[config.mk]
export PLATFORM = ihp-sg13g2
export DESIGN_NAME = lock_sequencer
export DESIGN_NICKNAME = d
export VERILOG_FILES = /design/src/rtl/lock_sequencer.sv
export SDC_FILE = /design/constraint.sdc
export NUM_CORES = 1
export LEC_CHECK = 0
export ABC_AREA = 1
export BUFFER_PORTS_ARGS = -buffer_cell sg13g2_buf_2
export CAP_MARGIN = 10
export CORE_MARGIN = 22
export CORE_UTILIZATION = 65
export CTS_CLUSTER_DIAMETER = 30
export CTS_CLUSTER_SIZE = 5
export DETAILED_ROUTE_END_ITERATION = 7
export PLACE_DENSITY = 0.86
export SLEW_MARGIN = 20
export SYNTH_ARGS = -nofsm -noshare
export SYNTH_HDL_FRONTEND = slang
export SYNTH_SLANG_ARGS = --single-unit
export TNS_END_PERCENT = 1
[constraint.sdc]
create_clock -name clk -period 2.5 [get_ports clk]
set_clock_uncertainty 0.2 [all_clocks]
set_input_delay 0.375 -clock clk [delete_from_list [all_inputs] [get_ports clk]]
set_output_delay 0.375 -clock clk [all_outputs]
set_load 0.03 [all_outputs]
[src/rtl/lock_sequencer.sv]
// ---------------------------------------------------------------------------
// lock_sequencer
//
// Keypad-driven sequencer for the combination lock. It takes one 4-bit key
// code per `valid` strobe, collects password digits and runs these flows:
// enter/compare, change-password and lockout. It also holds the stored
// password register.
//
// Key codes: 0-9 are digits, 4'hA is '*', 4'hB is '#', 4'hC-4'hF are ignored.
//
// Parameters
//   CODE_LEN       digits per password (1..8)
//   MAX_TRIES      consecutive failed compares before lockout (1..7)
//   OPEN_CYCLES    cycles `open` is held after a match
//   LOCKOUT_CYCLES cycles `lock` is held
//   DEFAULT_PW     password after reset, first digit in the MS nibble
//   IDLE_TIMEOUT   inactivity limit in cycles (used only with LOCK_TIMEOUT_EN)
//
// Ports
//   clk         in   system clock
//   reset_1     in   synchronous active-high reset
//   code[3:0]   in   key code, qualified by valid
//   valid       in   one-cycle strobe, one code consumed per high cycle
//   open        out  lock released (state OPEN, one cycle behind the state)
//   lock        out  lockout active (state LOCKOUT, one cycle behind)
//   save_light  out  change-password flow active (SAV_* states, one cycle behind)
//   err         out  one-cycle pulse on a failed, aborted or timed-out entry
//   tries[2:0]  out  current consecutive-failure count
//
// Build option
//   LOCK_TIMEOUT_EN  when this is defined, a partial entry in ENTER/SAV_* is
//                    abandoned with an `err` pulse after IDLE_TIMEOUT cycles
//                    without `valid`.
// ---------------------------------------------------------------------------
module lock_sequencer #(
   parameter int                    CODE_LEN       = 4,
   parameter int                    MAX_TRIES      = 3,
   parameter int                    OPEN_CYCLES    = 500,
   parameter int                    LOCKOUT_CYCLES = 1000,
   parameter logic [4*CODE_LEN-1:0] DEFAULT_PW     = 16'h1234,
   parameter int                    IDLE_TIMEOUT   = 2000
) (
   input  logic       clk,
   input  logic       reset_1,
   input  logic [3:0] code,
   input  logic       valid,
   output logic       open,
   output logic       lock,
   output logic       save_light,
   output logic       err,
   output logic [2:0] tries
);

   localparam int BUF_W  = 4 * CODE_LEN;
   localparam int CNT_W  = $clog2(CODE_LEN + 1);
   localparam int OPEN_W = (OPEN_CYCLES > 1) ? $clog2(OPEN_CYCLES) : 1;
   localparam int LOCK_W = (LOCKOUT_CYCLES > 1) ? $clog2(LOCKOUT_CYCLES) : 1;

   localparam logic [CNT_W-1:0]  CNT_FULL  = CNT_W'(CODE_LEN);
   localparam logic [OPEN_W-1:0] OPEN_LOAD = OPEN_W'(OPEN_CYCLES - 1);
   localparam logic [LOCK_W-1:0] LOCK_LOAD = LOCK_W'(LOCKOUT_CYCLES - 1);
   localparam logic [2:0]        TRY_MAX   = 3'(MAX_TRIES);

   // Stop elaboration if a parameter is outside the range the logic supports.
   if (CODE_LEN < 1 || CODE_LEN > 8 || MAX_TRIES < 1 || MAX_TRIES > 7 ||
       OPEN_CYCLES < 2 || LOCKOUT_CYCLES < 2 || IDLE_TIMEOUT < 2) begin : g_param_check
      $error("lock_sequencer: parameter out of supported range");
   end

   typedef enum logic [2:0] {
      S_IDLE,
      S_ENTER,
      S_CHECK,
      S_OPEN,
      S_SAV_OLD,
      S_SAV_NEW,
      S_SAV_CONF,
      S_LOCKOUT
   } state_t;

   state_t             state_reg,    state_next;
   logic [BUF_W-1:0]   buf_reg,      buf_next;
   logic [CNT_W-1:0]   cnt_reg,      cnt_next;
   logic               ovf_reg,      ovf_next;
   logic [BUF_W-1:0]   pw_reg,       pw_next;
   logic [BUF_W-1:0]   new_pw_reg,   new_pw_next;
   logic [2:0]         tries_reg,    tries_next;
   logic [OPEN_W-1:0]  open_tmr_reg, open_tmr_next;
   logic [LOCK_W-1:0]  lock_tmr_reg, lock_tmr_next;
   logic               err_next;

   logic               open_reg;
   logic               lock_reg;
   logic               save_reg;
   logic               err_reg;

`ifdef LOCK_TIMEOUT_EN
   localparam int                IDLE_W    = $clog2(IDLE_TIMEOUT);
   localparam logic [IDLE_W-1:0] IDLE_LOAD = IDLE_W'(IDLE_TIMEOUT - 1);
   logic [IDLE_W-1:0]  idle_tmr_reg, idle_tmr_next;
`endif

   // Key decode
   logic key_digit, key_star, key_hash;
   assign key_digit = valid && (code <= 4'd9);
   assign key_star  = valid && (code == 4'hA);
   assign key_hash  = valid && (code == 4'hB);

   // An entry has the right length only when exactly CODE_LEN digits arrived.
   logic entry_full, pw_match, new_match;
   assign entry_full = (cnt_reg == CNT_FULL) && !ovf_reg;
   assign pw_match   = entry_full && (buf_reg == pw_reg);
   assign new_match  = entry_full && (buf_reg == new_pw_reg);

   logic [2:0] tries_inc;
   assign tries_inc = tries_reg + 3'd1;

   // Action flags that the state decode sets. They are applied after the case
   // so the buffer and try handling is written once.
   logic shift_digit, clear_buf, try_failed;

   always_comb begin
      state_next    = state_reg;
      buf_next      = buf_reg;
      cnt_next      = cnt_reg;
      ovf_next      = ovf_reg;
      pw_next       = pw_reg;
      new_pw_next   = new_pw_reg;
      tries_next    = tries_reg;
      open_tmr_next = open_tmr_reg;
      lock_tmr_next = lock_tmr_reg;
      err_next      = 1'b0;
      shift_digit   = 1'b0;
      clear_buf     = 1'b0;
      try_failed    = 1'b0;
`ifdef LOCK_TIMEOUT_EN
      idle_tmr_next = IDLE_LOAD;
`endif

      case (state_reg)
         S_IDLE: begin
            if (key_digit) begin
               // The first digit starts a fresh entry directly.
               buf_next   = BUF_W'(code);
               cnt_next   = CNT_W'(1);
               ovf_next   = 1'b0;
               state_next = S_ENTER;
            end else if (key_star) begin
               clear_buf  = 1'b1;
               state_next = S_SAV_OLD;
            end
         end

         S_ENTER: begin
            if (key_digit) begin
               shift_digit = 1'b1;
            end else if (key_hash) begin
               state_next = S_CHECK;
            end else if (key_star) begin
               clear_buf  = 1'b1;
               state_next = S_IDLE;
            end
         end

         S_CHECK: begin
            // Any strobe in this cycle is dropped. The keypad paces its strobes.
            if (pw_match) begin
               tries_next    = 3'd0;
               open_tmr_next = OPEN_LOAD;
               state_next    = S_OPEN;
            end else begin
               try_failed = 1'b1;
            end
            clear_buf = 1'b1;
         end

         S_OPEN: begin
            if (key_hash) begin
               open_tmr_next = OPEN_LOAD;
            end else if (open_tmr_reg == '0) begin
               state_next = S_IDLE;
            end else begin
               open_tmr_next = open_tmr_reg - OPEN_W'(1);
            end
         end

         S_SAV_OLD: begin
            if (key_digit) begin
               shift_digit = 1'b1;
            end else if (key_star) begin
               clear_buf  = 1'b1;
               state_next = S_IDLE;
            end else if (key_hash) begin
               clear_buf = 1'b1;
               if (pw_match) begin
                  tries_next = 3'd0;
                  state_next = S_SAV_NEW;
               end else begin
                  try_failed = 1'b1;
               end
            end
         end

         S_SAV_NEW: begin
            if (key_digit) begin
               shift_digit = 1'b1;
            end else if (key_star) begin
               clear_buf  = 1'b1;
               state_next = S_IDLE;
            end else if (key_hash) begin
               clear_buf = 1'b1;
               if (entry_full) begin
                  new_pw_next = buf_reg;
                  state_next  = S_SAV_CONF;
               end else begin
                  err_next   = 1'b1;
                  state_next = S_IDLE;
               end
            end
         end

         S_SAV_CONF: begin
            if (key_digit) begin
               shift_digit = 1'b1;
            end else if (key_star) begin
               clear_buf  = 1'b1;
               state_next = S_IDLE;
            end else if (key_hash) begin
               clear_buf  = 1'b1;
               state_next = S_IDLE;
               // The password is written only here, so pw is never half-updated.
               if (new_match) begin
                  pw_next = new_pw_reg;
               end else begin
                  err_next = 1'b1;
               end
            end
         end

         S_LOCKOUT: begin
            if (lock_tmr_reg == '0) begin
               tries_next = 3'd0;
               state_next = S_IDLE;
            end else begin
               lock_tmr_next = lock_tmr_reg - LOCK_W'(1);
            end
         end

         default: begin
            state_next = S_IDLE;
         end
      endcase

      // A failed compare in CHECK or SAV_OLD counts toward lockout.
      if (try_failed) begin
         err_next   = 1'b1;
         tries_next = tries_inc;
         if (tries_inc >= TRY_MAX) begin
            lock_tmr_next = LOCK_LOAD;
            state_next    = S_LOCKOUT;
         end else begin
            state_next = S_IDLE;
         end
      end

`ifdef LOCK_TIMEOUT_EN
      // The inactivity counter runs only while an entry is partly collected.
      // It stays loaded in every other state, so each flow starts with the
      // full allowance.
      if (state_reg == S_ENTER || state_reg == S_SAV_OLD ||
          state_reg == S_SAV_NEW || state_reg == S_SAV_CONF) begin
         if (valid) begin
            idle_tmr_next = IDLE_LOAD;
         end else if (idle_tmr_reg == '0) begin
            err_next   = 1'b1;
            clear_buf  = 1'b1;
            state_next = S_IDLE;
         end else begin
            idle_tmr_next = idle_tmr_reg - IDLE_W'(1);
         end
      end
`endif

      // Digits after the buffer is full only mark overflow. They are not stored.
      if (shift_digit) begin
         if (cnt_reg == CNT_FULL) begin
            ovf_next = 1'b1;
         end else begin
            buf_next = BUF_W'({buf_reg, code});
            cnt_next = cnt_reg + CNT_W'(1);
         end
      end

      if (clear_buf) begin
         buf_next = '0;
         cnt_next = '0;
         ovf_next = 1'b0;
      end
   end

   always_ff @(posedge clk) begin
      if (reset_1) begin
         state_reg    <= S_IDLE;
         buf_reg      <= '0;
         cnt_reg      <= '0;
         ovf_reg      <= 1'b0;
         pw_reg       <= DEFAULT_PW;
         new_pw_reg   <= '0;
         tries_reg    <= 3'd0;
         open_tmr_reg <= '0;
         lock_tmr_reg <= '0;
         open_reg     <= 1'b0;
         lock_reg     <= 1'b0;
         save_reg     <= 1'b0;
         err_reg      <= 1'b0;
      end else begin
         state_reg    <= state_next;
         buf_reg      <= buf_next;
         cnt_reg      <= cnt_next;
         ovf_reg      <= ovf_next;
         pw_reg       <= pw_next;
         new_pw_reg   <= new_pw_next;
         tries_reg    <= tries_next;
         open_tmr_reg <= open_tmr_next;
         lock_tmr_reg <= lock_tmr_next;
         // Indicators follow the current state, so they change one cycle
         // after the state changes. err is registered from the cycle of the
         // transition.
         open_reg     <= (state_reg == S_OPEN);
         lock_reg     <= (state_reg == S_LOCKOUT);
         save_reg     <= (state_reg == S_SAV_OLD) || (state_reg == S_SAV_NEW) ||
                         (state_reg == S_SAV_CONF);
         err_reg      <= err_next;
      end
   end

`ifdef LOCK_TIMEOUT_EN
   always_ff @(posedge clk) begin
      if (reset_1) begin
         idle_tmr_reg <= '0;
      end else begin
         idle_tmr_reg <= idle_tmr_next;
      end
   end
`endif

   assign open       = open_reg;
   assign lock       = lock_reg;
   assign save_light = save_reg;
   assign err        = err_reg;
   assign tries      = tries_reg;

endmodule

[ihp-sg13g2_excerpts/config.mk]
# Excerpt of ihp-sg13g2/config.mk
# The design's config.mk overrides what is set with ?=.
export DONT_USE_CELLS += \
sg13g2_lgcp_1 \
sg13g2_sighold \
sg13g2_slgcp_1 \
sg13g2_dfrbp_2
export IO_PLACER_V ?= Metal2
export IO_PLACER_H ?= Metal3
export MIN_ROUTING_LAYER    ?= Metal2
export MAX_ROUTING_LAYER    ?= Metal5
[ihp-sg13g2_excerpts/tech.lef]
# Excerpt of ihp-sg13g2/lef/sg13g2_tech.lef
LAYER Metal2
  TYPE ROUTING ;
  DIRECTION VERTICAL ;
  PITCH 0.48 ;
  WIDTH 0.20 ;
END Metal2
LAYER Metal3
  TYPE ROUTING ;
  DIRECTION HORIZONTAL ;
  PITCH 0.42 ;
  WIDTH 0.20 ;
END Metal3
LAYER Metal4
  TYPE ROUTING ;
  DIRECTION VERTICAL ;
  PITCH 0.48 ;
  WIDTH 0.20 ;
END Metal4
LAYER Metal5
  TYPE ROUTING ;
  DIRECTION HORIZONTAL ;
  PITCH 0.42 ;
  WIDTH 0.20 ;
END Metal5
# Excerpt of ihp-sg13g2/lef/sg13g2_stdcell.lef
SITE CoreSite
  CLASS CORE ;
  SIZE 0.48 BY 3.78 ;
END CoreSite
[ihp-sg13g2_excerpts/setRC.tcl]
# Excerpt of ihp-sg13g2/setRC.tcl
# Resistance in kohm and capacitance in pF, per um of wire. Final timing uses extracted values instead.
set_layer_rc -layer Metal2 -resistance 2.53519E-03 -capacitance 1.69121E-04
set_layer_rc -layer Metal3 -resistance 1.54329E-03 -capacitance 1.82832E-04
set_layer_rc -layer Metal4 -resistance 6.31424E-04 -capacitance 1.66454E-04
set_layer_rc -layer Metal5 -resistance 6.84051E-04 -capacitance 8.57431E-05
set_wire_rc -signal -resistance 2.07259E-03 -capacitance 1.73072E-04
set_wire_rc -clock -resistance 2.48603E-03 -capacitance 1.44812E-04
[ihp-sg13g2_excerpts/cells.lib]
/* An excerpt, not the whole library; the values are those that the flow read. Cells: for some kinds
   of gate, the type with the most total area after synthesis of the first run. Some cells of the
   worst setup path after synthesis of the first run are included. Delay tables are given for some
   arcs of that path, cut to the rows and columns near its slews and loads. Other cells, attributes
   and tables are omitted. */
/* ihp-sg13g2/lib/sg13g2_stdcell_typ_1p20V_25C.lib */
library (sg13g2_stdcell_typ_1p20V_25C) {
  delay_model : table_lookup;
  capacitive_load_unit (1,pf);
  leakage_power_unit : "1pW";
  time_unit : "1ns";
  voltage_unit : "1V";
  nom_temperature : 25;
  nom_voltage : 1.2;
  operating_conditions (sg13g2_stdcell_typ_1p20V_25C) {
    process : 1;
    temperature : 25;
    voltage : 1.2;
  }
  lu_table_template (TIMING_DELAY_7x7ds1) {
    variable_1 : input_net_transition;
    variable_2 : total_output_net_capacitance;
  }
  cell (sg13g2_a21oi_1) {
    area : 9.072;
    cell_leakage_power : 114.477;
    pin (Y) {
      direction : "output";
      function : "!((A1*A2)+B1)";
      max_capacitance : 0.3;
    }
    pin (A1) {
      direction : "input";
      capacitance : 0.00301392;
    }
    pin (A2) {
      direction : "input";
      capacitance : 0.00304949;
    }
    pin (B1) {
      direction : "input";
      capacitance : 0.00287829;
    }
  }
  cell (sg13g2_dfrbpq_1) {
    area : 48.9888;
    cell_leakage_power : 510.516;
    pin (Q) {
      direction : "output";
      function : "IQ";
      max_capacitance : 0.3;
    }
    pin (CLK) {
      direction : "input";
      capacitance : 0.00276968;
    }
    pin (D) {
      direction : "input";
      capacitance : 0.00141962;
    }
    pin (RESET_B) {
      direction : "input";
      capacitance : 0.00508666;
    }
    ff (IQ,IQN) {
      clear : "RESET_B'";
      clocked_on : "CLK";
      next_state : "D";
    }
  }
  cell (sg13g2_inv_4) {
    area : 10.8864;
    pin (Y) {
      direction : "output";
      function : "!(A)";
      max_capacitance : 1.2;
      timing () {
        related_pin : "A";
        timing_sense : negative_unate;
        timing_type : combinational;
        cell_fall (TIMING_DELAY_7x7ds1) {
          index_1 ("0.0966, 0.174");
          index_2 ("0.001, 0.0936");
          values ( \
            "0.0319803, 0.117677", \
            "0.0399339, 0.151627" \
          );
        }
      }
    }
    pin (A) {
      direction : "input";
      capacitance : 0.0112211;
    }
  }
  cell (sg13g2_nand2_1) {
    area : 7.2576;
    cell_leakage_power : 81.2456;
    pin (Y) {
      direction : "output";
      function : "!(A*B)";
      max_capacitance : 0.3;
      timing () {
        related_pin : "B";
        timing_sense : negative_unate;
        timing_type : combinational;
        cell_rise (TIMING_DELAY_7x7ds1) {
          index_1 ("0.0186, 0.0966");
          index_2 ("0.001, 0.0234");
          values ( \
            "0.0264791, 0.090237", \
            "0.0522366, 0.133473" \
          );
        }
      }
    }
    pin (A) {
      direction : "input";
      capacitance : 0.00288593;
    }
    pin (B) {
      direction : "input";
      capacitance : 0.00297812;
    }
  }
  cell (sg13g2_nand2_2) {
    area : 10.8864;
    pin (Y) {
      direction : "output";
      function : "!(A*B)";
      max_capacitance : 0.6;
      timing () {
        related_pin : "B";
        timing_sense : negative_unate;
        timing_type : combinational;
        cell_fall (TIMING_DELAY_7x7ds1) {
          index_1 ("0.0186, 0.0966, 0.174");
          index_2 ("0.001, 0.0468, 0.078");
          values ( \
            "0.0335398, 0.133185, 0.199677", \
            "0.0573555, 0.170153, 0.237361", \
            "0.0707263, 0.201703, 0.271956" \
          );
        }
      }
    }
    pin (A) {
      direction : "input";
      capacitance : 0.00559162;
    }
    pin (B) {
      direction : "input";
      capacitance : 0.00571313;
    }
  }
  cell (sg13g2_nor2b_2) {
    area : 12.7008;
    pin (Y) {
      direction : "output";
      function : "!(A+!B_N)";
      max_capacitance : 0.6;
      timing () {
        related_pin : "A";
        timing_sense : negative_unate;
        timing_type : combinational;
        cell_rise (TIMING_DELAY_7x7ds1) {
          index_1 ("0.0186, 0.0966");
          index_2 ("0.001, 0.0468, 0.078");
          values ( \
            "0.0307219, 0.166918, 0.257092", \
            "0.0513053, 0.202243, 0.292557" \
          );
        }
      }
    }
    pin (A) {
      direction : "input";
      capacitance : 0.00567165;
    }
    pin (B_N) {
      direction : "input";
      capacitance : 0.00268047;
    }
  }
  cell (sg13g2_o21ai_1) {
    area : 9.072;
    cell_leakage_power : 126.64;
    pin (Y) {
      direction : "output";
      function : "!((A1+A2)*B1)";
      max_capacitance : 0.3;
      timing () {
        related_pin : "A2";
        timing_sense : negative_unate;
        timing_type : combinational;
        cell_rise (TIMING_DELAY_7x7ds1) {
          index_1 ("0.0186, 0.0966");
          index_2 ("0.001, 0.0234");
          values ( \
            "0.0584838, 0.216364", \
            "0.0878974, 0.251992" \
          );
        }
      }
    }
    pin (A1) {
      direction : "input";
      capacitance : 0.00337155;
    }
    pin (A2) {
      direction : "input";
      capacitance : 0.0033406;
    }
    pin (B1) {
      direction : "input";
      capacitance : 0.00320963;
    }
  }
}
Word-level counts from Yosys, hierarchy flattened. Index checks and enable logic that the tools add are counted.

Output and inout bits: 7. Logic and storage cells: 147. Input port bits: 7. Register bits: 81.

Reductions and logical operators: 22. Add/sub/neg operators: 4. Bitwise operators: 2. Equality and inequality tests: 30. Multiplexer cells: 74. Order comparisons: 2.

Operators by type and width (number): 3-bit two-way mux (31); 16-bit two-way mux (4); 10-bit two-way mux (4); 3-bit != test (second input constant) (11); 16-bit == test (2); 9-bit two-way mux (3); 1-bit two-way mux (26); 4-bit != test (second input constant) (6); 3-bit one-hot mux with 8 select lines (1); 9-bit one-hot mux with 2 select lines (1); 3-bit == test (second input constant) (5); 5-bit AND reduction (3); 14-bit AND reduction (1); 10-bit zero test (1); 10-bit by 1-bit subtractor with 10-bit output (second input constant) (1); 9-bit zero test (1); 3-bit one-hot mux with 3 select lines (1); 9-bit by 1-bit subtractor with 9-bit output (second input constant) (1); 4-bit == test (second input constant) (2); 3-bit by 1-bit adder with 3-bit output (second input constant) (2); 3-bit by 2-bit == test with 1-bit output (second input constant) (2); 1-bit logical AND (6); 4-bit <= comparator (second input constant) (1); 1-bit one-hot mux with 2 select lines (2); 14 further kinds (16).

Logic depth before layout (Yosys ltp). Gate-level depths: netlist of the first run.

Depth after elaboration: 10. Gate-level depth with buffers: 15. Gate-level depth less buffers: 13.

Worst setup path before layout of the first run. Ideal clock, no wire load.

Path kind: input port to flip-flop. From: input port valid. To: register state_reg[0]. Buffers on the path: 0. Library setup time: 0.119 ns. Required time: 2.181 ns. Slack: 0.816 ns. Arrival time: 1.364 ns. Stages on the path: 11. Cell sequence: nand4_1 > nor2_2 > inv_4 > o21ai_1 > nand2_2 > nor2_2 > nand2b_2 > nor2b_1 > nand2_1 > nand2_1 > nor2b_2.

Cells in the longest elaborated chain, start to end: 7. Elaborated cells between the ends (all ways): 33. Classes of those cells: eq/ne (14); mux (15); reduce/logical (4).

RTL lines: start, declared (line 46) `input logic valid,`; 1-bit logical AND (line 107) `assign key_hash = valid && (code == 4'hB);`; 1-bit two-way mux (line 193) `end else if (key_hash) begin`; 1-bit two-way mux (line 190) `end else if (key_star) begin`; 1-bit two-way mux (line 188) `if (key_digit) begin`; 1-bit one-hot mux with 2 select lines (line 140) `case (state_reg)`; 4-bit != test (no source line) / 3-bit != test (equally long branches); 14-bit AND reduction (no source line); end signal, assigned (line 317) `state_reg <= state_next;`; end, declared (line 81) `state_t state_reg, state_next;`.

Several ways; a longest one is shown, not always the timed one. The select of a mux whose other input is x is not followed. A chain may end at the register's enable or synchronous reset.

Worst setup path after layout of the first run.
From: register cnt_reg[0]. To: register tries_reg[1] (netlist: tries[1]).

Cells in the longest elaborated chain, start to end: 10. Elaborated cells between the ends (all ways): 20. Classes of those cells: eq/ne (5); mux (11); reduce/logical (4).

RTL lines: start, declared (line 83) `logic [CNT_W-1:0] cnt_reg, cnt_next;`; start signal, assigned (line 319) `cnt_reg <= cnt_next;`; 3-bit == test (*) (line 111) `assign entry_full = (cnt_reg == CNT_FULL) && !ovf_reg;`; 1-bit logical AND (*) (line 111); 1-bit logical AND (*) (line 112) `assign pw_match = entry_full && (buf_reg == pw_reg);`; 1-bit two-way mux (line 167, 195); 1-bit two-way mux (line 193); 1-bit two-way mux (line 190); 1-bit two-way mux (line 188); 1-bit one-hot mux with 2 select lines (line 140); 3-bit != test (no source line) / 4-bit nonzero test (equally long branches); 5-bit AND reduction (no source line); end signal, assigned (line 323) `tries_reg <= tries_next;`; end, declared (line 87) `logic [2:0] tries_reg, tries_next;`.

Mark *: on every way between the ends. The rest lies on a longest branch, timed or not. The select of a mux whose other input is x is not followed.

The excerpt's cells in the synthesized netlist of the first run.
Instances and area: dfrbpq_1 (number 81, area of all instances 3968.1 um^2); a21oi_1 (number 69, area of all instances 626.0 um^2); nand2_1 (number 77, area of all instances 558.8 um^2); o21ai_1 (number 53, area of all instances 480.8 um^2); nor2b_2 (number 3, area of all instances 38.1 um^2); nand2_2 (number 3, area of all instances 32.7 um^2); inv_4 (number 2, area of all instances 21.8 um^2); other types (21) (number 263, area of all instances 2339.9 um^2); all cells (number 551, area of all instances 8066.2 um^2).

Worst setup path after synthesis of the first run, arc by arc. Ideal clock, no wire load.

Path kind: input port to flip-flop. Input arrival: 0.3750 ns.

Arcs: nand4_1 (pins D -> Y, edge in and out rise -> fall, input slew 0.0000 ns, load 0.0142 pF, cell delay 0.1815 ns, arrival at the output 0.5565 ns); nor2_2 (pins B -> Y, edge in and out fall -> rise, input slew 0.1881 ns, load 0.0205 pF, cell delay 0.1525 ns, arrival at the output 0.7090 ns); inv_4 (pins A -> Y, edge in and out rise -> fall, input slew 0.1286 ns, load 0.0175 pF, cell delay 0.0525 ns, arrival at the output 0.7614 ns); o21ai_1 (pins A2 -> Y, edge in and out fall -> rise, input slew 0.0371 ns, load 0.0091 pF, cell delay 0.1230 ns, arrival at the output 0.8845 ns); nand2_2 (pins B -> Y, edge in and out rise -> fall, input slew 0.1267 ns, load 0.0284 pF, cell delay 0.1342 ns, arrival at the output 1.0186 ns); nor2_2 (pins B -> Y, edge in and out fall -> rise, input slew 0.1030 ns, load 0.0052 pF, cell delay 0.0680 ns, arrival at the output 1.0866 ns); nand2b_2 (pins A_N -> Y, edge in and out rise -> rise, input slew 0.0547 ns, load 0.0177 pF, cell delay 0.1112 ns, arrival at the output 1.1978 ns); nor2b_1 (pins A -> Y, edge in and out rise -> fall, input slew 0.0606 ns, load 0.0029 pF, cell delay 0.0387 ns, arrival at the output 1.2365 ns); nand2_1 (pins B -> Y, edge in and out fall -> rise, input slew 0.0249 ns, load 0.0029 pF, cell delay 0.0342 ns, arrival at the output 1.2706 ns); nand2_1 (pins A -> Y, edge in and out rise -> fall, input slew 0.0265 ns, load 0.0055 pF, cell delay 0.0518 ns, arrival at the output 1.3224 ns); nor2b_2 (pins A -> Y, edge in and out fall -> rise, input slew 0.0560 ns, load 0.0014 pF, cell delay 0.0419 ns, arrival at the output 1.3643 ns).

Arrival time: 1.3643 ns. Required time: 2.1805 ns. Slack: 0.8162 ns.

==> results.tsv, run 1 <==
stage	metric	value	unit
global_routing	grt_pass1_wl	23800	um
sta	final_max_slew_viol_count	0	
yosys	netlist.area_leader.share	49.2	%
yosys	synth_area_leader_cell	dfrbpq_1	
sta	finalSetupViolCount	0	
job	drv_cap	0	
drt	first_iter_violations	291	
critical_path	path_class	flip-flop to flip-flop	
sta	drv_fanout	1	
power_and_ir_drop	leakage	234	nW
global_routing	grt.overflow.total	0	
critical_path	cp_cell_sequence	nor3_2 -> nand2b_1 -> nor3_1 -> nand3_1 -> nand2_2 -> buf_1 -> nand2_1 -> o21ai_1 -> nand2_1 -> a21oi_1	
yosys	synth_ff_type	dfrbpq_1	
clocking	cts_buffer_depth	2	
cells_and_area	layout.nets	669	
critical_path	slowest_stage	nand3_1	
critical_path	crit_top_cell	nand2_1	
floorplanning	die_y	155	um
yosys	synth.area.top_cells	dfrbpq_1 (49%), a21oi_1 (7.8%), nand2_1 (6.9%)	
outcome	status	finished, violations left	
critical_path	worstPathRequired	2500	ps
yosys	synth_cell_type_count	28	
drt	wirelength	14300	um
clocking	cts_tree	built	
global_routing	grt_use_total	8.64	%
global_routing	grt_max_degree	17	
floorplanning	tap_cells	0	
power_and_ir_drop	powerDensity	378	nW/um^2
clocking	cts.repair.resized	0	
power_and_ir_drop	p_int	2.63	mW
cells_and_area	drive_gt1_share	7.56	%
yosys	synth-simple-area-share	20.9	%
critical_path	crit_fanout	5	
clocking	cts_hold_buf	0	
placed_design	dpl.cell_count	643	
critical_path	critPathTopFamily	simple AND/OR/NAND/NOR gates	
critical_path	cpPeakStageDelay	260	ps
cells_and_area	area_delta_synth_final	14.2	%
floorplanning	fp.dieW	155	um
yosys	muxShareOfSynthArea	0	%
sta	hold_violations	0	
drt	drc	0	
global_routing	grt_pass1_vias	3855	
clocking	post-cts-setup-buffers	0	
power_and_ir_drop	p_sw_share	24.7	%
power_and_ir_drop	clockPowerShare	24.6	%
clocking	insertion_delay	330	ps
sta	rsz0062_at_grt	false	
sta	fin_crit	1960	ps
floorplanning	die-area	24100	um^2
floorplanning	initial_core_util	66.4	%
clocking	htree_levels	4	
yosys	syn_avg_cell_area	14.6	um^2
sta	fmax	511	MHz
critical_path	crit_buf_inv	1	
clocking	clkSinkCount	81	
clocking	cts_inserted_buffers	17	
drt	viasPerCell	6.01	
outcome	violations	max-fanout violations	
drt	dr.pass1.iters	5	
placed_design	portBuffers	13	
cells_and_area	stdcell_count	675	
drt	wire_per_inst	21.2	um
power_and_ir_drop	pwr-share-seq	56.3	%
cells_and_area	nFillCells	525	
sta	tns	0	ps
yosys	yosys_warnings	1	
power_and_ir_drop	peakVddDrop	9580	uV
placed_design	gp_congestion	0.468	
yosys	yosys.area_share.xor_xnor	5.58	%
yosys	synth-compound-area-share	16.7	%
clocking	path_clk_slew	40	ps
critical_path	worst_setup_path_end_kind	flip-flop	
floorplanning	row_count	29	
cells_and_area	final_core_util	75.8	%
cells_and_area	antenna_cells	0	
sta	slew-limit-headroom	84.1	%
yosys	synth-seq-area-share	49.2	%
critical_path	worstPathArrival	1960	ps
global_routing	grt_antenna_before_repair	0	
yosys	synth_comb_area_leader	simple AND/OR/NAND/NOR gates	
drt	vias	4059	
yosys	syn_area	8070	um^2
sta	setup_slack	544	ps
yosys	netlist_instances	551	
yosys	synthMostInstantiatedCell	dfrbpq_1	
placed_design	dp_slack	486	ps
power_and_ir_drop	pwr-share-comb	19.1	%
yosys	synthTopCellsByCount	dfrbpq_1 (81), nand2_1 (77), a21oi_1 (69)	
clocking	clock-root-buffer	buf_4	
floorplanning	io_pins	14	
placed_design	dp_hpwl	11100	um
hold_path	worstHoldPathType	input pin to flip-flop	
power_and_ir_drop	netSwitchingPower	0.860	mW
sta	tightest_slew	399	ps
critical_path	start_kind	flip-flop	
sta	period_share	78.2	%
drt	ant_nets	0	
floorplanning	coreArea	12200	um^2
yosys	ys_ff_latch	81	
cell type report:
cell class / instances / area, um^2 / area share, %
Inverter: 68 / 388 / 4.21
Tie cell: 81 / 588 / 6.38
Multi-Input combinational cell: 373 / 3480 / 37.8
Clock inverter: 15 / 81.6 / 0.886
Clock buffer: 17 / 392 / 4.25
Sequential cell: 81 / 3970 / 43.1
Timing Repair Buffer: 40 / 314 / 3.41
cell usage in the layout (no fill, tap or decap):
master    count
buf_8        16
a22oi_1      17
buf_1        27
a21o_1        2
nand2_2       3
and2_1        6
nor3_1       11
xnor2_1      28
nand2b_1     10
dfrbpq_1     81
nor2b_2       3
nand4_1      13
o21ai_1      53
a221oi_1      2
xor2_1        3
nand3_1      20
nand2_1      77
nor3_2        3
tiehi        81
buf_2        13
nor2b_1       9
inv_2         4
nand2b_2      2
a21oi_1      69
nor2_2        4
nor2_1       35
inv_1        77
nor4_1        3
inv_4         2
buf_4         1
final timing paths:
check / start / endpoint / slack, ps / cells after the start
setup reg to reg: cnt_reg[0] / tries[1] / 540 / 10
setup / recovery: cnt_reg[0] / tries[1] / 540 / 10
hold reg to reg: ovf_reg / ovf_reg / 100 / 2
hold / removal: code[2] / buf_reg[2] / 30 / 3
through the flow:
step / instance area (um^2) / hold WS, ps / power (mW)
after detailed placement: 8740 / 90.2 / 2.63
after global routing: 9220 / 18.7 / 3.63
after floorplan: 8650 / 75.4 / 2.48
after CTS: 9220 / 5.87 / 3.48
after global placement: 8740 / 87.0 / 2.59
final: 9220 / 26.0 / 3.49
metal layers:
layer	share of wire, %	wire length (um)	global-route usage (%)
Metal2	54	7660	24.3
Metal3	39	5620	11.6
Metal4	7.2	1030	0.307
Metal5	0	0	0
logic make-up (layout without fill, tap and decap cells):
family / count (synthesis) / in the layout
AND/OR/NAND/NOR: 199 / 199
AO/OA/AOI/OAI: 143 / 143
buffers and inverters: 96 / 140
flip-flops: 81 / 81
XOR/XNOR: 31 / 31
other: 1 / 81
worst reg2reg max path: cells and delay by family (launching register included):
family | cells | stage delay [ps]
and+or+nand+nor | 7 | 990
AOI/OAI and AO/OA | 2 | 250
DFF | 1 | 220
buffers and inverters | 1 | 150
power groups by stage:
stage	registers, mW	clock network (mW)	logic [mW]
2_1_floorplan	1.95	0	0.528
3_3_place_gp	1.97	0	0.619
3_5_place_dp	1.98	0	0.645
4_1_cts	1.96	0.870	0.650
5_1_grt	1.97	0.914	0.736
6_report	1.96	0.857	0.664
Note: power is estimated with default switching activity, not from simulation.
==> run 2, diff against run 1 <==
--- a/config.mk
+++ b/config.mk
@@ -5,15 +5,15 @@
 export SDC_FILE = /design/constraint.sdc
 export NUM_CORES = 1
 export LEC_CHECK = 0
-export ABC_AREA = 1
+export ABC_AREA = 0
 export BUFFER_PORTS_ARGS = -buffer_cell sg13g2_buf_2
 export CAP_MARGIN = 10
 export CORE_MARGIN = 22
-export CORE_UTILIZATION = 65
+export CORE_UTILIZATION = 56
 export CTS_CLUSTER_DIAMETER = 30
 export CTS_CLUSTER_SIZE = 5
 export DETAILED_ROUTE_END_ITERATION = 7
-export PLACE_DENSITY = 0.86
+export PLACE_DENSITY = 0.78
 export SLEW_MARGIN = 20
 export SYNTH_ARGS = -nofsm -noshare
 export SYNTH_HDL_FRONTEND = slang
==> constraint.sdc (replaced) <==
create_clock -name clk -period 1.7 [get_ports clk]
set_clock_uncertainty 0.2 [all_clocks]
set_input_delay 0.255 -clock clk [delete_from_list [all_inputs] [get_ports clk]]
set_output_delay 0.255 -clock clk [all_outputs]
set_load 0.03 [all_outputs]
==> results.tsv, run 2 <==
stage	metric	value	unit
outcome	status	finished, violations left	
outcome	violations	max-fanout violations	
floorplanning	coreArea	14200	um^2
cells_and_area	final_cell_area	9470	um^2
drt	wl_metal4	548	um
power_and_ir_drop	netSwitchingPower	1.04	mW
critical_path	r2r_end	tries[1]	
clocking	clock-root-buffer	buf_4	
drt	ant_nets	0	
critical_path	worstPathRequired	1690	ps
yosys	syn_avg_cell_area	16.1	um^2
yosys	synthTopCellsByCount	dfrbpq_1 (81), nand2_1 (70), a21oi_1 (56)	
power_and_ir_drop	pwr-share-comb	14.6	%
clocking	cts_tree	built	
drt	dr.pass1.iters	4	
placed_design	gp_congestion	0.482	
job	drv_cap	0	
global_routing	grt_pass1_wl	23000	um
cells_and_area	nFillCells	684	
clocking	path_clk_slew	40	ps
drt	top_layer	Metal4	
sta	final_max_slew_viol_count	0	
cells_and_area	final_cell_mix	dfrbpq_1 (81), tiehi (81), nand2_1 (70)	
yosys	synth_cell_type_count	34	
yosys	syn_area	8220	um^2
global_routing	grt_use_total	7.37	%
yosys	synth-simple-area-share	23.1	%
sta	rsz0062_at_grt	true	
clocking	htree_levels	4	
global_routing	grt.overflow.total	0	
floorplanning	die-area	27300	um^2
hold_path	holdCritStartpoint	code[2]	
yosys	netlist.area_leader.share	48.3	%
drt	vias	3771	
drt	first_iter_violations	203	
power_and_ir_drop	clockPowerShare	26.7	%
critical_path	path_class	input pin to flip-flop	
yosys	synth-compound-area-share	12.6	%
critical_path	worstPathArrival	1630	ps
power_and_ir_drop	peakVddDrop	9030	uV
floorplanning	fp.dieW	165	um
clocking	cts_inserted_buffers	17	
hold_path	worstHoldPathType	input pin to flip-flop	
global_routing	grt_max_degree	17	
sta	period_share	96.2	%
sta	fin_crit	1640	ps
sta	hold_violations	0	
placed_design	portBuffers	13	
power_and_ir_drop	pwr-share-seq	58.7	%
global_routing	grt_antenna_before_repair	0	
sta	slew-limit-headroom	88.9	%
critical_path	reg2reg_depth	6	
yosys	synth_comb_area_leader	simple AND/OR/NAND/NOR gates	
power_and_ir_drop	p_sw_share	22.0	%
yosys	synth-seq-area-share	48.3	%
drt	viasPerCell	5.80	
global_routing	grt_pass1_vias	3819	
yosys	netlist_instances	510	
hold_path	min_path_cells	3	
placed_design	dpl-instance-area	8930	um^2
critical_path	reg2reg_slack	110	ps
cells_and_area	area_delta_synth_final	15.1	%
hold_path	whs_endpoint	buf_reg[2]	
critical_path	start_kind	input pin	
critical_path	worst_setup_path_end_kind	flip-flop	
sta	fmax	611	MHz
drt	drt-metal2-wl	7130	um
yosys	yosys_warnings	1	
floorplanning	die_y	165	um
clocking	clkSinkCount	81	
yosys	ys_ff_latch	81	
clocking	insertion_delay	340	ps
floorplanning	tap_cells	0	
placed_design	dp_hpwl	10500	um
drt	wire_per_inst	21.2	um
sta	tns	0	ps
power_and_ir_drop	p_int	3.70	mW
floorplanning	initial_core_util	58.0	%
cells_and_area	antenna_cells	0	
yosys	synth.area.top_cells	dfrbpq_1 (48%), nand2_1 (6.2%), xnor2_1 (6.2%)	
yosys	synthMostInstantiatedCell	dfrbpq_1	
cells_and_area	multi_input_area	3810	um^2
yosys	synth_ff_type	dfrbpq_1	
critical_path	crit_fanout	5	
power_and_ir_drop	powerDensity	501	nW/um^2
power_and_ir_drop	p_total	4.74	mW
cells_and_area	seqCellArea	3970	um^2
clocking	cts_buffer_depth	2	
cells_and_area	drive_gt1_share	7.54	%
sta	whs	21.5	ps
sta	tightest_slew	277	ps
drt	wl_metal3	6100	um
yosys	synth_area_leader_cell	dfrbpq_1	
floorplanning	io_pins	14	
drt	drc	0	
cells_and_area	layout.nets	644	
drt	wirelength	13800	um
power_and_ir_drop	leakage	341	nW
sta	drv_fanout	1	
sta	finalSetupViolCount	0	
critical_path	r2r-start	state_reg[2]	
yosys	yosys.area_share.xor_xnor	6.18	%
floorplanning	row_count	31	
yosys	muxShareOfSynthArea	4.19	%
## run 2: changes by cell type after synthesis, sizes merged, moves of 7 or more
cell	change
inv	-50
o21ai	-23
mux2	+19
a22oi	-15
a21oi	-13
and2	+12
nor2	-12
nand2	-10
or2	+10
a221oi	+9
buf	+7
nand3	+7
xnor2	+7
## run 2: metal layers
metal / vias to the layer above / global-route usage [%]
Metal4: 0 / 0.0511
Metal2: 1677 / 18.8
Metal5: - / 0
Metal3: 96 / 11.5
Metal1: 1998 / -
## run 2: kinds of logic (layout without fill, tap and decap cells)
kind of cell	after synthesis	in the layout
compound gates	105	105
xor+xnor	35	35
buf+inv	53	113
flops	81	81
mux	19	19
other cells	1	81
simple gates	216	216
## run 2: worst max path at each step
| stage | from | to | slack, ps |
|---|---|---|---|
| 3_5_place_dp | buf_reg[0] | state_reg[0] | 80 |
| 2_1_floorplan | open_tmr_reg[0] | state_reg[0] | 120 |
| 6_report | code[1] | state_reg[1] | 60 |
| 4_1_cts | code[1] | buf_reg[13] | 70 |
| 3_3_place_gp | code[3] | new_pw_reg[7] | 100 |
| 5_1_grt | state_reg[1] | tries[2] | -20 |
## run 2: power by group through the flow
stage	Sequential [mW]	Combinational, mW	Clock, mW
after floorplan	2.79	0.534	0
after global placement	2.81	0.652	0
after detailed placement	2.81	0.665	0
after CTS	2.78	0.672	1.30
after global routing	2.79	0.760	1.38
final	2.79	0.691	1.27
## run 2: cell type report
type / instances / share of cell area (%)
Clock inverter: 15 / 0.863
Tie cell: 81 / 6.21
Multi-Input combinational cell: 375 / 40.3
Clock buffer: 17 / 4.14
Timing Repair Buffer: 63 / 5.52
Sequential cell: 81 / 41.9
Inverter: 18 / 1.09
## run 2: worst max-delay path: stages
cell and delay [ps]:
dlygate4sd3_1 370, buf_2 100, and2_1 90, nand3_1 70, buf_2 110, nand3_1 100, and2_1 160, or3_1 200
a221oi_1 170
## run 2: timing repair
item | in CTS | in global routing
resized for setup | 0 | 4
hold buffers | 2 | 0
setup buffers | 0 | 1
hold endpoints to repair | 2 | 0
endpoints found under the setup margin | 0 | 34
## run 2: stage by stage
stage	instances	setup slack, ps	util (%)
after global routing	650	-17.7	66.8
after global placement	615	99.1	63.0
after floorplan	590	122	-
final	650	64.2	66.8
after detailed placement	615	82.6	63.0
after CTS	649	66.2	66.6
